**config.mk**
```make
export PLATFORM = ihp-sg13g2
export DESIGN_NAME = flag_cond_unit
export DESIGN_NICKNAME = d
export VERILOG_FILES = /design/src/rtl/flag_cond_unit_pkg.sv /design/src/rtl/flag_cond_unit_cond_check.sv /design/src/rtl/flag_cond_unit.sv
export SDC_FILE = /design/constraint.sdc
export NUM_CORES = 1
export LEC_CHECK = 0
export ABC_AREA = 1
export BUFFER_PORTS_ARGS = -buffer_cell sg13g2_buf_2
export CORE_ASPECT_RATIO = 1.1
export CORE_MARGIN = 18
export CORE_UTILIZATION = 43
export DETAILED_ROUTE_END_ITERATION = 8
export PLACE_DENSITY = 0.8
export SETUP_SLACK_MARGIN = 0.05
export SLEW_MARGIN = 10
export SYNTH_ARGS = -nofsm -noshare
export SYNTH_HDL_FRONTEND = slang
export SYNTH_SLANG_ARGS = --single-unit
```
**constraint.sdc**
```tcl
create_clock -name clk -period 1 [get_ports clk]
set_clock_uncertainty 0.05 [all_clocks]
set_input_delay 0.2 -clock clk [delete_from_list [all_inputs] [get_ports clk]]
set_output_delay 0.2 -clock clk [all_outputs]
set_load 0.05 [all_outputs]
```
**src/rtl/flag_cond_unit_pkg.sv**
```systemverilog
// flag_cond_unit_pkg: condition codes, flag bit indices and shadow FSM states
package flag_cond_unit_pkg;
    localparam logic [3:0] COND_EQ = 4'h0;
    localparam logic [3:0] COND_NE = 4'h1;
    localparam logic [3:0] COND_CS = 4'h2;
    localparam logic [3:0] COND_CC = 4'h3;
    localparam logic [3:0] COND_MI = 4'h4;
    localparam logic [3:0] COND_PL = 4'h5;
    localparam logic [3:0] COND_VS = 4'h6;
    localparam logic [3:0] COND_VC = 4'h7;
    localparam logic [3:0] COND_HI = 4'h8;
    localparam logic [3:0] COND_LS = 4'h9;
    localparam logic [3:0] COND_GE = 4'hA;
    localparam logic [3:0] COND_LT = 4'hB;
    localparam logic [3:0] COND_GT = 4'hC;
    localparam logic [3:0] COND_LE = 4'hD;
    localparam logic [3:0] COND_AL = 4'hE;
    localparam logic [3:0] COND_NV = 4'hF;
    localparam int FLAG_C = 3;
    localparam int FLAG_V = 2;
    localparam int FLAG_N = 1;
    localparam int FLAG_Z = 0;
    typedef enum logic {ST_IDLE = 1'b0, ST_SHADOW = 1'b1} shadow_t;
endpackage

```
**src/rtl/flag_cond_unit_cond_check.sv**
```systemverilog
// cond_check: evaluates a 4-bit condition code against {C,V,N,Z} flags
module cond_check
    import flag_cond_unit_pkg::*;
(
    input  logic [3:0] flags,
    input  logic [3:0] cond,
    output logic       pass
);
    logic c, v, n, z;
    assign c = flags[FLAG_C];
    assign v = flags[FLAG_V];
    assign n = flags[FLAG_N];
    assign z = flags[FLAG_Z];
    always_comb begin
        pass = 1'b0;
        case (cond)
            COND_EQ: pass = z;
            COND_NE: pass = ~z;
            COND_CS: pass = c;
            COND_CC: pass = ~c;
            COND_MI: pass = n;
            COND_PL: pass = ~n;
            COND_VS: pass = v;
            COND_VC: pass = ~v;
            COND_HI: pass = c & ~z;
            COND_LS: pass = ~c | z;
            COND_GE: pass = n == v;
            COND_LT: pass = n != v;
            COND_GT: pass = ~z & (n == v);
            COND_LE: pass = z | (n != v);
            COND_AL: pass = 1'b1;
            default: pass = 1'b0;
        endcase
    end
endmodule

```
**src/rtl/flag_cond_unit.sv**
```systemverilog
// flag_cond_unit: EX/MEM result/flag register, branch condition evaluation and redirect.
// COND_PREDICATE_EN: when defined, non-branch instructions are predicated by ex_cond.
module flag_cond_unit
    import flag_cond_unit_pkg::*;
#(
    parameter int WIDTH  = 16,
    parameter int ADDR_W = 16
) (
    input  logic              clk,
    input  logic              rst_n,
    input  logic              ex_valid,
    input  logic [WIDTH-1:0]  ex_result,
    input  logic              ex_c,
    input  logic              ex_v,
    input  logic              ex_n,
    input  logic              ex_z,
    input  logic              ex_set_flags,
    input  logic              ex_is_branch,
    input  logic [3:0]        ex_cond,
    input  logic [ADDR_W-1:0] ex_target,
    input  logic              stall,
    input  logic              flush,
    output logic              mem_valid,
    output logic [WIDTH-1:0]  mem_result,
    output logic              mem_wr_en,
    output logic [3:0]        flags_q,
    output logic              br_taken,
    output logic [ADDR_W-1:0] br_target
);
    shadow_t state, state_d;
    logic pass, live, pred_ok, taken_d, wr_en_d, flag_we;
    cond_check u_cond_check (.flags(flags_q), .cond(ex_cond), .pass(pass));
    assign live = ex_valid & ~flush & (state != ST_SHADOW);
`ifdef COND_PREDICATE_EN
    assign pred_ok = ex_is_branch | pass;
`else
    assign pred_ok = 1'b1;
`endif
    always_ff @(posedge clk or negedge rst_n) begin
        if (!rst_n) state <= ST_IDLE;
        else        state <= state_d;
    end
    always_comb begin
        state_d = stall ? state : (state == ST_IDLE && taken_d) ? ST_SHADOW : ST_IDLE;
    end
    always_comb begin
        taken_d = live & ex_is_branch & pass;
        wr_en_d = live & ~ex_is_branch & pred_ok;
        flag_we = live & ex_set_flags & pred_ok;
    end
    // Flags update after the branch was evaluated against the old flags_q.
    always_ff @(posedge clk or negedge rst_n) begin
        if (!rst_n) begin
            mem_valid  <= 1'b0;
            mem_result <= '0;
            mem_wr_en  <= 1'b0;
            flags_q    <= 4'b0000;
            br_taken   <= 1'b0;
            br_target  <= '0;
        end else if (stall) begin
            br_taken <= 1'b0;
        end else begin
            mem_valid  <= live;
            mem_result <= ex_result;
            mem_wr_en  <= wr_en_d;
            br_taken   <= taken_d;
            if (taken_d) br_target <= ex_target;
            if (flag_we) flags_q <= {ex_c, ex_v, ex_n, ex_z};
        end
    end
endmodule

```
# Word level (Yosys, flattened, before mapping)
# Cells that the tools add are included.
dict set report totals {
  word_cells 48
  rom_bits 0
  output_inout_bits 39
  register_bits 40
  latch_bits 0
  mem_bits_rw 0
  mem_count 0
}
dict set report op_classes {
  shift 0
  n_div 0
  n_mul 0
  n_lt_le_gt_ge 0
  bitwise_logic 18
  reduce_logical 4
  n_addsub 0
  mux 3
  eq_ne 16
}
# cell count
set op_table {}
lappend op_table {{equality test 4 bit, second input constant} 7}
lappend op_table {{equality test 4 x 3 -> 1 bit, second input constant} 4}
lappend op_table {{case mux 1 bit (15 select lines)} 1}
lappend op_table {{AND 1 bit} 8}
lappend op_table {{equality test 4 x 2 -> 1 bit, second input constant} 2}
lappend op_table {{NOT 1 bit} 8}
lappend op_table {{equality test 4 x 1 -> 1 bit, second input constant} 1}
lappend op_table {{logical NOT 4 bit} 1}
lappend op_table {{AND reduction 2 bit} 2}
lappend op_table {{two-way mux 1 bit} 2}
lappend op_table {{bitwise OR 1 bit} 2}
lappend op_table {{equality test 1 bit} 1}
lappend op_table {{logical AND 1 bit} 1}
lappend op_table {{!= test 1 bit} 1}

# Logic depth before layout (Yosys ltp)
# Gate-level depths: netlist of run 1.
dict set report depth {
  ltp_word 7
  ltp_mapped 13
  ltp_nobuf 12
}

# Hierarchy
# A second synthesis of run 1 with hierarchy kept.
dict set report unflattened {
  cells_unflattened 180
  area_unflattened_um2 3383.9
}
# module cells_per_inst n_inst area_per_inst_um2
set modules_own_cells {}
lappend modules_own_cells {flag_cond_unit 142 1 3088.1}
lappend modules_own_cells {cond_check 38 1 295.7}

# Worst setup path before layout of run 1
# No wires, ideal clock.
dict set report synth_timing {
  path_kind {register -> register}
  start {register flags_q[1]}
  end {register br_target[10]}
  t_arrival_ns 1.130
  period_less_slack_ns 1.300
  required_time_ns 0.831
  stages_incl_launch_ff 12
  path_buffers 1
  setup_time_ns 0.119
  slack_ns -0.300
  cell_sequence {dfrbpq_1 -> xor2_1 -> nand2_1 -> nand2_1 -> nand2_1 -> nand3_1 -> nand2_1 -> nand2_2 -> nand2_2 -> buf_8 -> nand2_2 -> nand2_2}
}
dict set report synth_via {
  elab_chain_len 5
  word_cells_on_any_way 8
  cone_classes {2 x eq/ne; 1 x mux; 4 x bitwise; 1 x reduce/logical}
}
# item line_no
set synth_lines {}
lappend synth_lines {{start, declared} flag_cond_unit.sv:26} ;# output logic [3:0] flags_q,
lappend synth_lines {{start signal, assigned} flag_cond_unit.sv:68} ;# if (flag_we) flags_q <= {ex_c, ex_v, ex_n, ex_z};
lappend synth_lines {{!= test 1 bit / equality test 1 bit (equally long branches)} -}
lappend synth_lines {{bitwise OR 1 bit / AND 1 bit (equally long branches)} {flag_cond_unit_cond_check.sv:30, flag_cond_unit_cond_check.sv:29}}
lappend synth_lines {{case mux 1 bit (15 select lines) (*)} flag_cond_unit_cond_check.sv:16} ;# case (cond)
lappend synth_lines {{AND 1 bit (*)} flag_cond_unit.sv:47} ;# taken_d = live & ex_is_branch & pass;
lappend synth_lines {{AND reduction 2 bit (no source line) (*)} -}
lappend synth_lines {{end signal, assigned} flag_cond_unit.sv:67} ;# if (taken_d) br_target <= ex_target;
lappend synth_lines {{end, declared} flag_cond_unit.sv:28} ;# output logic [ADDR_W-1:0] br_target
# Every way passes the cells marked *; elsewhere a longest branch is shown, timed or not.
# A chain may end at the register's enable or synchronous reset.

# Final worst setup path of run 1
dict set report layout_timing {
  start {register flags_q[1]}
  end {register br_target[7]}
}
# The elaborated chain is that of the path after synthesis.

==> results of run 1 <==
[repair_timing]
item / 4_1_cts / 5_1_grt
resized for setup: 13 / 12
pin swaps: 0 / 5
setup endpoints to repair: 18 / 23
setup buffers: 2 / 3
[cell usage after synthesis]
cell      number
nand2_1       29
buf_1          2
nand3_1       24
inv_1          9
o21ai_1        2
nand3b_1       1
inv_2          2
nand2_2       25
buf_2          3
nor2b_1        1
dfrbpq_1      40
a21o_1         1
mux2_1        17
buf_8          1
nor2_2         1
a21oi_1        5
nor2_1         3
inv_4          1
xor2_1         1
[cells by family (layout without fill, tap and decap cells)]
kind of cell    after synthesis  after routing  synth area share
compound gates                8              8            0.0234
xor+xnor                      1              1           0.00446
buf+inv                      18            153            0.0429
flops                        40             40             0.602
mux                          17             17            0.0948
simple gates                 84             84             0.232
[through the flow]
step	util	instance area, µm²	TNS, ps
2_1_floorplan	-	3260	-2480
4_1_cts	0.640	4590	-1940
3_5_place_dp	0.607	4350	-3150
6_report	0.650	4670	-2020
5_1_grt	0.650	4670	-4110
3_3_place_gp	0.607	4350	-2650
[report_power, final]
| group | total, mW | internal [mW] | switching [mW] |
|---|---|---|---|
| combinational | 1.20 | 0.433 | 0.767 |
| sequential | 2.63 | 2.51 | 0.121 |
| clock | 0.761 | 0.408 | 0.353 |
| total | 4.60 | 3.35 | 1.24 |
[worst reg2reg max path: stages, from the launching register on]
cell,delay (ps)
dfrbpq_2,210
inv_2,40
nand2_2,30
nand2_1,40
nand2_1,30
nand3_1,80
a21oi_1,80
nand2_1,80
nand2_2,60
nand2_2,100
buf_8,120
nand2_1,40
nand2_1,40
[cell type report]
type	count	area (µm²)
Clock buffer	16	181
Fill cell	353	2510
Inverter	12	81.6
Multi-Input combinational cell	110	1220
Sequential cell	40	1970
Timing Repair Buffer	125	1220
[routing by layer]
metal / vias to the layer above / routed length [µm] / GRT usage
Metal1: 848 / - / -
Metal3: 21 / 2670 / 0.0888
Metal2: 628 / 4160 / 0.186
Metal4: 0 / 132 / 0
Metal5: - / 0 / 0
[registers in the layout (all words and copies together) (netlist names)]
register / count
br_taken: 1
br_target: 16
flags_q: 4
mem_result: 16
mem_valid: 1
mem_wr_en: 1
state: 1
[path summary, 6_finish.rpt]
path / startpoint / end / slack, ps
setup / recovery: flags_q[1]$_DFFE_PN0P_ / br_target[7]$_DFFE_PN0P_ / -120
hold / removal: ex_is_branch / mem_wr_en$_DFFE_PN0N_ / 80
setup reg to reg: flags_q[1]$_DFFE_PN0P_ / br_target[7]$_DFFE_PN0P_ / -120
hold reg to reg: br_target[3]$_DFFE_PN0P_ / br_target[3]$_DFFE_PN0P_ / 240
max in group asynchronous: rst_n / br_target[0]$_DFFE_PN0P_ / 400
min in group asynchronous: rst_n / mem_result[14]$_DFFE_PN0N_ / 190
==> impl_results.md, run 1 <==
- WP buf/inv: 2
- Die Span X: 119 µm
- Vias in the first global route: between 1500 and 2000
- R2R cell count: 12
- Largest net degree at the start of global routing: 9
- DRT Pass-1 Iters: 4
- Initial Util: 0.453
- Yosys warnings: 1
- Slew Viols, Final: 0
- Worst Path Arrival: 1180 ps
- Crit path max-delay cell type: dfrbpq_2
- Synth area leader: dfrbpq_1
- Worst hold path class: input port to flop
- GPL Wtd Cong: 0.515
- Vias: 1497
- Outcome: finished with violations
- Post-route insts no fill: 303
- Die Ht: roughly 130 µm
- Tmin final: between 1000 and 1500 ps
- Layout Area Growth over Synthesis: 43.4%
- Aggregate global-route resource usage: 0.0656
- CTS Buffer Depth: 2
- Max-fanout violation count: 0
- # Taps: 0
- CTS tree: done
- Yosys cell types: 19
- Final Hold Viols: 0
- Worst vdd ir: 0.0126 V
- Drt wl/cell: 23.0 µm
- Slowest stage delay, CP: 210 ps
- Crit end category: flop
- Area share of the largest cell type after synthesis: 0.602
- Share of cells above drive strength 1: 0.531
- Starting DRT DRC Count: 73
- DRC violations left: 0
- Final worst slack: -125 ps
- Syn Std Cell Area: 3250 µm²
- Max-cap violations: 0
- WP data required: approximately 1100 ps
- ANT cells: 0
- Hold Crit Depth: 2
- Violated checks: setup timing
- CP Cell Sequence: inv_2 -> nand2_2 -> nand2_1 -> nand2_1 -> nand3_1 -> a21oi_1 -> nand2_1 -> nand2_2 -> nand2_2 -> buf_8 -> nand2_1 -> nand2_1
- # hold bufs at CTS: 0
- Max-slew headroom at the worst pin: 0.908
- Cell family with most CP delay: simple AND/OR/NAND/NOR gates
- Most used cell, CP: nand2_1
- Die Footprint: 15100 µm²
- Worst setup SP type: flop
- Critical path type: flop to flop
- Syn Area/Cell: 19.4 µm²
- Nets@finish: 345
- Inst Count DP: 282
- Worst slew pin tran: 230 ps
- Top cells by area, synth: dfrbpq_1 60%, mux2_1 9.5%, nand2_2 8.4%
- First-pass GRT wire length: between 10 and 15 mm
- Commonest non-fill, non-tap cells in the layout: 90 x buf_2, 36 x nand2_2, 36 x dfrbpq_1
- Routed WL: 6.97 mm
- Sequential share of the synthesized area: 0.602
- Levels on crit path: 12
- Count of input and output buffers: 85
- Worst-path clk slew: 40 ps
- Ports: 86
- Num CTS Buffers: 9
- Core area: a little over 7000 µm²
- Final setup viols: 18
- Pwr/cell area: roughly 980 nW/µm²
- Worst slack, placed: -206 ps
- HPWL Detailed: slightly below 6 mm
- Most common cell after layout, fill and taps aside: buf_2
- Final period utilization: 1.12
- Fmax: about 890 MHz
- Final hold slack: 81.4 ps
- Number of H-tree levels: 3
- Max FO, Critical Path: 7
- Num rows: 23
- Post-synthesis register bit count: 40
- Initial antenna violation count: 0
- Vias per std cell: 4.94
- Antenna Nets Post-Route: 0
- Grt ovf: 0
- Root buffer cell: buf_4
- P_leak: just under 200 nW
- Power Total: 4.60 mW
- Clk Latency, worst-skew pair: 220 ps
- Clock sinks: 40
- Syn Nets: 215
- Cell count after synthesis: 168
- RSZ-0062 raised after global routing: yes
No activity file was read; power rests on OpenSTA's default activity.
==> inputs of run 2 (changes only) <==
--- a/config.mk
+++ b/config.mk
@@ -5,13 +5,12 @@
 export SDC_FILE = /design/constraint.sdc
 export NUM_CORES = 1
 export LEC_CHECK = 0
-export ABC_AREA = 1
 export BUFFER_PORTS_ARGS = -buffer_cell sg13g2_buf_2
 export CORE_ASPECT_RATIO = 1.1
 export CORE_MARGIN = 18
 export CORE_UTILIZATION = 43
 export DETAILED_ROUTE_END_ITERATION = 8
-export PLACE_DENSITY = 0.8
+export PLACE_DENSITY = 0.82
 export SETUP_SLACK_MARGIN = 0.05
 export SLEW_MARGIN = 10
 export SYNTH_ARGS = -nofsm -noshare
==> run 2 against run 1 <==
The run still ends with setup timing unresolved. Fmax decreased by 10%. Sequential share of layout area rose by 4.3 points. Synthesized cell count shrank 35%. Wire length down 4.4%. Critical path type unchanged.
==> impl_results.md, run 2 <==
- Post-route insts no fill: 235 (-22%)
- Antenna Nets Post-Route: 0 (unchanged)
- FF-to-FF End: br_target[2]$_DFFE_PN0P_
- # Taps: 0 (unchanged)
- Hold Crit Depth: 2 (unchanged)
- Worst Path Arrival: 1320 ps (+140 ps)
- Combinational fraction of design power: 0.289 (+0.028)
- Root buffer cell: buf_4
- Aggregate global-route resource usage: 0.0640 (-0.00157)
- Most common cell in the netlist: dfrbpq_1
- Clock sinks: 40 (unchanged)
- Clk Latency, worst-skew pair: 230 ps (about the same)
- R2R cell count: 8 (-4)
- Inst Count DP: 212 (-25%)
- Critical path type: flop to flop
- Sequential share of the synthesized area: 0.643 (+0.0409)
- Setup TNS: -4070 ps (-2050 ps)
- Final Hold Viols: 0 (unchanged)
- Drt wl/cell: 28.4 µm (+23%)
- Violated checks: setup timing
- Most instantiated cells after synthesis: 40 x dfrbpq_1, 29 x mux2_1, 8 x mux2_2
- ANT cells: 0 (unchanged)
- Largest registers: br_target (16), mem_result (16), flags_q (4)
- Starting DRT DRC Count: 46 (-37%)
- Num rows: 23 (unchanged)
- Worst hold path class: input port to flop
- Max-fanout violation count: 0 (unchanged)
- CTS tree: done
- Worst hold endpoint: br_target[14]$_DFFE_PN0P_
- Final core utilization: 0.612 (-0.0386)
- Crit path max-delay cell type: dfrbpq_2
- Tmin final: 1250 ps (+127 ps)
- Most common cell after layout, fill and taps aside: buf_2
- Worst vdd ir: 0.00850 V (-33%)
- Reg2Reg Launch Point: flags_q[2]$_DFFE_PN0P_
- Worst slack, placed: -334 ps (-128 ps)
- Count of input and output buffers: 85 (unchanged)
- Outcome: finished with violations
- Max-slew headroom at the worst pin: 0.912 (+0.00343)
- RSZ-0062 raised after global routing: yes
- Hold_sp: ex_target[14]
- Die Ht: 124 µm (-2.3%)
- Crit end category: flop
- Commonest non-fill, non-tap cells in the layout: 86 x buf_2, 36 x dfrbpq_1, 30 x buf_1
- Top cells by area, synth: dfrbpq_1 64%, mux2_1 17%, mux2_2 5.2%
- R2R setup slack: -250 ps (-130 ps)
- Power Total: 5.03 mW (+9.5%)
- DRC violations left: 0 (unchanged)
- # hold bufs at CTS: 0 (unchanged)
- Final worst slack: -252 ps (-127 ps)
- Initial Util: 0.440 (-0.0135)
- Clk pwr share: 0.155 (-0.011)
- Sequential power share: 0.555 (-0.018)
- Post-Layout Inst Area: 4240 µm² (-9.2%)
- Syn Std Cell Area: 3050 µm² (-6.4%)
- Nets@finish: 277 (-20%)
- Vias per std cell: 5.17 (+4.6%)
- Worst-path clk slew: 40 ps (about the same)
- Final hold slack: 109 ps (+27.1 ps)
- HPWL Detailed: 5.33 mm (-8.3%)
- DRT Pass-1 Iters: 4 (unchanged)
- Int Pwr: 3.63 mW (+8.1%)
- Worst setup SP type: flop
- Core area: 6930 µm² (-3.5%)
- Cell count after synthesis: 109 (-35%)
- Routed WL: 6.66 mm (-4.4%)
- Max-cap violations: 0 (unchanged)
- Yosys cell types: 24 (+5)
- Slowest stage delay, CP: 200 ps (about the same)
- Syn Nets: 156 (-27%)
- Final period utilization: 1.25 (+0.127)
- Max FO, Critical Path: 7 (unchanged)
- Num CTS Buffers: 9 (unchanged)
- Primary FF master, synth: dfrbpq_1
- Die Footprint: 14400 µm² (-4.5%)
- Grt ovf: 0 (unchanged)
- DP Area: 3950 µm² (-9.3%)
- Vias: 1214 (-19%)
- Number of H-tree levels: 3 (unchanged)
- Layout Area Growth over Synthesis: 39.1%
- Worst slew pin tran: 221 ps (-8.59 ps)
- Final setup viols: 18 (unchanged)
- Die Span X: 116 µm (-2.2%)
- Syn Area/Cell: 27.9 µm² (+44%)
- Yosys warnings: 1 (unchanged)
- CTS Buffer Depth: 2 (unchanged)
- P_leak: 201 nW (+3.9%)
- Slew Viols, Final: 0 (unchanged)
- Pwr/cell area: 1190 nW/µm² (+21%)
- WP data required: 1070 ps (about the same)
- NetSw: 1.40 mW (+13%)
- GPL Wtd Cong: 0.558 (+8.4%)
- Ports: 86 (unchanged)
- Synth area leader: dfrbpq_1
- Vias in the first global route: 1327 (-18%)
- Sw frac: 0.279 (+0.00889)
- Fmax: 799 MHz (-10%)
- Share of cells above drive strength 1: 0.498 (-0.0335)
- First-pass GRT wire length: 9.57 mm (-10%)
- Post-synthesis register bit count: 40 (unchanged)
- CP Cell Sequence: xor2_1 -> nor3_2 -> or4_1 -> nand3_1 -> a22oi_1 -> buf_8 -> buf_1 -> mux2_2
- Initial antenna violation count: 0 (unchanged)
- Area share of the largest cell type after synthesis: 0.643 (+0.0409)
- Largest net degree at the start of global routing: 9 (unchanged)
run 2: changes by cell type in the layout (fill, tap and decap cells not counted), moves of 4 or more:
| cell | delta |
|---|---|
| mux2_1 | +12 |
| nand3_1 | -23 |
| nand2_2 | -36 |
| nand2_1 | -15 |
| inv_1 | -5 |
| buf_2 | -4 |
| mux2_2 | +8 |
| nor2_2 | -4 |
run 2: cell type report:
| class | count | area [µm²] |
|---|---|---|
| clock buffer | 16 | 181 |
| timing repair buffer | 115 | 1090 |
| sequential | 40 | 1970 |
| multi-input combinational | 61 | 982 |
| inverter | 3 | 18.1 |
| fill | 355 | 2690 |
run 2: layer usage:
layer   vias up  GRT usage  wire length, µm  share of wire
Metal4        0          0               49         0.0074
Metal3       10     0.0960             2790           0.42
Metal1      665          -                -              -
Metal2      539      0.170             3820           0.57
Metal5        -          0                0              0
run 2: worst max-delay path by stage:
stage	start	to	slack, ps	cells past startpoint
6_report	flags_q[2]$_DFFE_PN0P_	br_target[2]$_DFFE_PN0P_	-250	8
5_1_grt	flags_q[1]$_DFFE_PN0P_	br_target[2]$_DFFE_PN0P_	-300	8
4_1_cts	flags_q[2]$_DFFE_PN0P_	br_target[4]$_DFFE_PN0P_	-260	8
3_5_place_dp	ex_cond[2]	br_target[4]$_DFFE_PN0P_	-330	8
3_3_place_gp	ex_cond[2]	br_target[4]$_DFFE_PN0P_	-310	8
2_1_floorplan	flags_q[2]$_DFFE_PN0P_	br_target[10]$_DFFE_PN0P_	-270	8
run 2: power by group through the flow:
stage	Clock [mW]	Sequential (mW)	Combinational, mW
after floorplan	0	3.43	0.318
after global placement	0	2.82	1.40
after detailed placement	0	2.82	1.42
after CTS	0.795	2.80	1.45
after global routing	0.857	2.82	1.52
final	0.780	2.79	1.46
run 2: cells by family after synthesis:
group | after synthesis | synth area share
DFF | 40 | 0.643
muxes | 38 | 0.238
and+or+nand+nor | 16 | 0.0560
buffers and inverters | 8 | 0.0351
AOI/OAI and AO/OA | 4 | 0.0137
xor gates and xnor gates | 3 | 0.0143
run 2: critical path: cells and delay by family (launching register included):
family / cells / cell delay [ps]
buffers and inverters: 2 / 190
AO/OA/AOI/OAI: 1 / 120
AND/OR/NAND/NOR: 3 / 280
multiplexers: 1 / 170
XOR/XNOR: 1 / 130
flip-flops: 1 / 200
run 2: repair_timing:
item                                    in CTS  in global routing
setup buffers                                3                  4
gates resized for setup                      5                  5
pin swaps                                    0                  1
endpoints found under the setup margin      22                 24
==> inputs of run 3 (changes only) <==
--- a/config.mk
+++ b/config.mk
@@ -8,9 +8,9 @@
 export BUFFER_PORTS_ARGS = -buffer_cell sg13g2_buf_2
 export CORE_ASPECT_RATIO = 1.1
 export CORE_MARGIN = 18
-export CORE_UTILIZATION = 43
+export CORE_UTILIZATION = 40
 export DETAILED_ROUTE_END_ITERATION = 8
-export PLACE_DENSITY = 0.82
+export PLACE_DENSITY = 0.77
 export SETUP_SLACK_MARGIN = 0.05
 export SLEW_MARGIN = 10
 export SYNTH_ARGS = -nofsm -noshare
==> run 3 against run 2 <==
The run still ends with setup timing unresolved. Register-to-register slack worse by 50 ps. Fmax shrank 3.7%. Clock power is 4.6% lower. Worst setup slack got worse by 49 ps. Sequential share of layout area decreased by 1.1 points. Cell area increased by 2.4%. Clock-buffer cell count down 1. Sequential power barely moved. Core utilization fell by 0.74 points. Global-route usage decreased by 0.39 points. Non-clock buffer count rose by 8. Via count is 0.91% higher. Highest routed layer unchanged.
==> impl_results.md, run 3 (synthesis results as in run 2) <==
- Outcome: finished with violations
- Violated checks: setup timing
- Routed WL: 6.47 mm (-2.9%)
- # Taps: 0 (unchanged)
- Crit end category: flop
- Grt ovf: 0 (unchanged)
- Commonest non-fill, non-tap cells in the layout: 89 x buf_2, 36 x dfrbpq_1, 33 x buf_1
- Number of H-tree levels: 3 (unchanged)
- DP Area: 4020 µm² (+1.6%)
- Final core utilization: 0.604 (-0.00743)
- FF-to-FF End: br_target[3]$_DFFE_PN0P_
- Worst Path Arrival: 1360 ps (+40 ps)
- Die Span X: 119 µm (+2.5%)
- Worst vdd ir: 0.0157 V (+85%)
- Vias per std cell: 5.06 (-2.0%)
- DRC violations left: 0 (unchanged)
- Starting DRT DRC Count: 39 (-15%)
- Worst setup SP type: flop
- Clk pwr share: 0.149 (-0.006)
- Num CTS Buffers: 9 (unchanged)
- Largest net degree at the start of global routing: 9 (unchanged)
- Worst hold endpoint: mem_result[8]$_DFFE_PN0N_
- Hold Crit Depth: 2 (unchanged)
- ANT cells: 0 (unchanged)
- Combinational fraction of design power: 0.296 (+0.007)
- Antenna Nets Post-Route: 0 (unchanged)
- P_leak: 211 nW (+5.0%)
- Sw frac: 0.274 (-0.00489)
- Slew Viols, Final: 0 (unchanged)
- Share of cells above drive strength 1: 0.500 (+0.00213)
- Ports: 86 (unchanged)
- Core area: 7180 µm² (+3.6%)
- Num rows: 23 (unchanged)
- Sequential power share: 0.556 (about the same)
- Initial Util: 0.424 (-0.0153)
- Final hold slack: 114 ps (+5.75 ps)
- Clk Latency, worst-skew pair: 220 ps (about the same)
- Layout Area Growth over Synthesis: 42.3%
- Aggregate global-route resource usage: 0.0600 (-0.00394)
- Largest registers: br_target (16), mem_result (16), flags_q (4)
- Tmin final: 1300 ps (+48.7 ps)
- WP buf/inv: 3 (+1)
- GPL Wtd Cong: 0.545 (-2.3%)
- R2R cell count: 8 (unchanged)
- Max-slew headroom at the worst pin: 0.905 (-0.00625)
- Max-cap violations: 0 (unchanged)
- Die Ht: 128 µm (+2.6%)
- Crit path max-delay cell type: dfrbpq_2
- HPWL Detailed: 5.29 mm (-0.72%)
- CP Cell Sequence: buf_2 -> mux4_1 -> xnor2_1 -> o21ai_1 -> a22oi_1 -> buf_8 -> buf_16 -> mux2_2
- Max FO, Critical Path: 7 (unchanged)
- Initial antenna violation count: 0 (unchanged)
- Die Footprint: 15200 µm² (+5.2%)
- Max-fanout violation count: 0 (unchanged)
- R2R setup slack: -300 ps (-50 ps)
- Vias: 1225 (+0.91%)
- Vias in the first global route: 1318 (-0.68%)
- WP data required: 1060 ps (about the same)
- Count of input and output buffers: 85 (unchanged)
- Drt wl/cell: 26.7 µm (-5.7%)
- Hold_sp: ex_result[8]
- Fmax: 769 MHz (-3.7%)
- Int Pwr: 3.64 mW (+0.23%)
- Post-Layout Inst Area: 4340 µm² (+2.4%)
- Slowest stage delay, CP: 190 ps (about the same)
- Reg2Reg Launch Point: flags_q[1]$_DFFE_PN0P_
- Nets@finish: 285 (+2.9%)
- Clock sinks: 40 (unchanged)
- Worst slack, placed: -327 ps (+7.66 ps)
- Final period utilization: 1.30 (+0.0487)
- Cell family with most CP delay: multiplexers
- Worst slew pin tran: 237 ps (+15.7 ps)
- Final worst slack: -301 ps (-48.7 ps)
- Final Hold Viols: 0 (unchanged)
- CTS tree: done
- DRT Pass-1 Iters: 4 (unchanged)
- First-pass GRT wire length: 9.30 mm (-2.9%)
- Worst-path clk slew: 40 ps (about the same)
- Root buffer cell: buf_4
- # hold bufs at CTS: 0 (unchanged)
- NetSw: 1.37 mW (-2.2%)
- Worst hold path class: input port to flop
- Final setup viols: 18 (unchanged)
- CTS Buffer Depth: 2 (unchanged)
- Pwr/cell area: 1150 nW/µm² (-2.7%)
- Layout fillers: 373 (+5.1%)
- Most common cell after layout, fill and taps aside: buf_2
- Power Total: 5.01 mW (-0.45%)
- Critical path type: flop to flop
- RSZ-0062 raised after global routing: yes
## run 3: cell count changes in the layout (fill, tap and decap cells not counted), sizes merged
cell | before | now
buf | 131 | 138
## run 3: power by group through the flow
stage	Combinational (mW)	Clock, mW	Sequential, mW
final	1.48	0.744	2.78
after global routing	1.56	0.841	2.81
after CTS	1.48	0.762	2.79
after detailed placement	1.45	0	2.81
after global placement	1.42	0	2.81
after floorplan	0.318	0	3.43
## run 3: per-layer routing
| metal | GRT usage | vias to the layer above | wire length [µm] |
|---|---|---|---|
| Metal5 | 0 | - | 0 |
| Metal4 | 0 | 0 | 31 |
| Metal3 | 0.0928 | 8 | 2710 |
| Metal2 | 0.155 | 535 | 3730 |
| Metal1 | - | 682 | - |
## run 3: worst max path at each step
stage / from / to / slack [ps] / depth (start not counted)
2_1_floorplan: flags_q[2]$_DFFE_PN0P_ / br_target[10]$_DFFE_PN0P_ / -270 / 8
3_3_place_gp: ex_cond[2] / br_target[1]$_DFFE_PN0P_ / -320 / 8
3_5_place_dp: ex_cond[2] / br_target[3]$_DFFE_PN0P_ / -330 / 8
4_1_cts: flags_q[2]$_DFFE_PN0P_ / br_target[1]$_DFFE_PN0P_ / -300 / 9
5_1_grt: flags_q[2]$_DFFE_PN0P_ / br_target[0]$_DFFE_PN0P_ / -370 / 9
6_report: flags_q[1]$_DFFE_PN0P_ / br_target[3]$_DFFE_PN0P_ / -300 / 8
## run 3: worst reg2reg max path, stage delays in order, from the launching register on
cell and delay [ps]:
dfrbpq_2 190, buf_2 90, mux4_1 190, xnor2_1 90, o21ai_1 90, a22oi_1 130, buf_8 130, buf_16 80
mux2_2 170
## run 3: area by class of cell
class | count | area, µm² | area share
clock buffers | 15 | 174 | 0.0402
repair buffers | 123 | 1190 | 0.275
multi-input cells | 61 | 985 | 0.227
flip-flops and latches | 40 | 1970 | 0.454
inverters | 3 | 16.3 | 0.00377
## run 3: timing repair
action	CTS	global route
resized for setup	6	7
setup buffers	2	5
endpoints found under the setup margin	19	25
pin swaps	0	5
## run 3: per-stage QoR
step                TNS [ps]  cells
CTS                    -4880    237
global route           -6320    242
detailed placement     -5520    220
global placement       -5350    220
floorplan              -4190    109
finish                 -4980    242
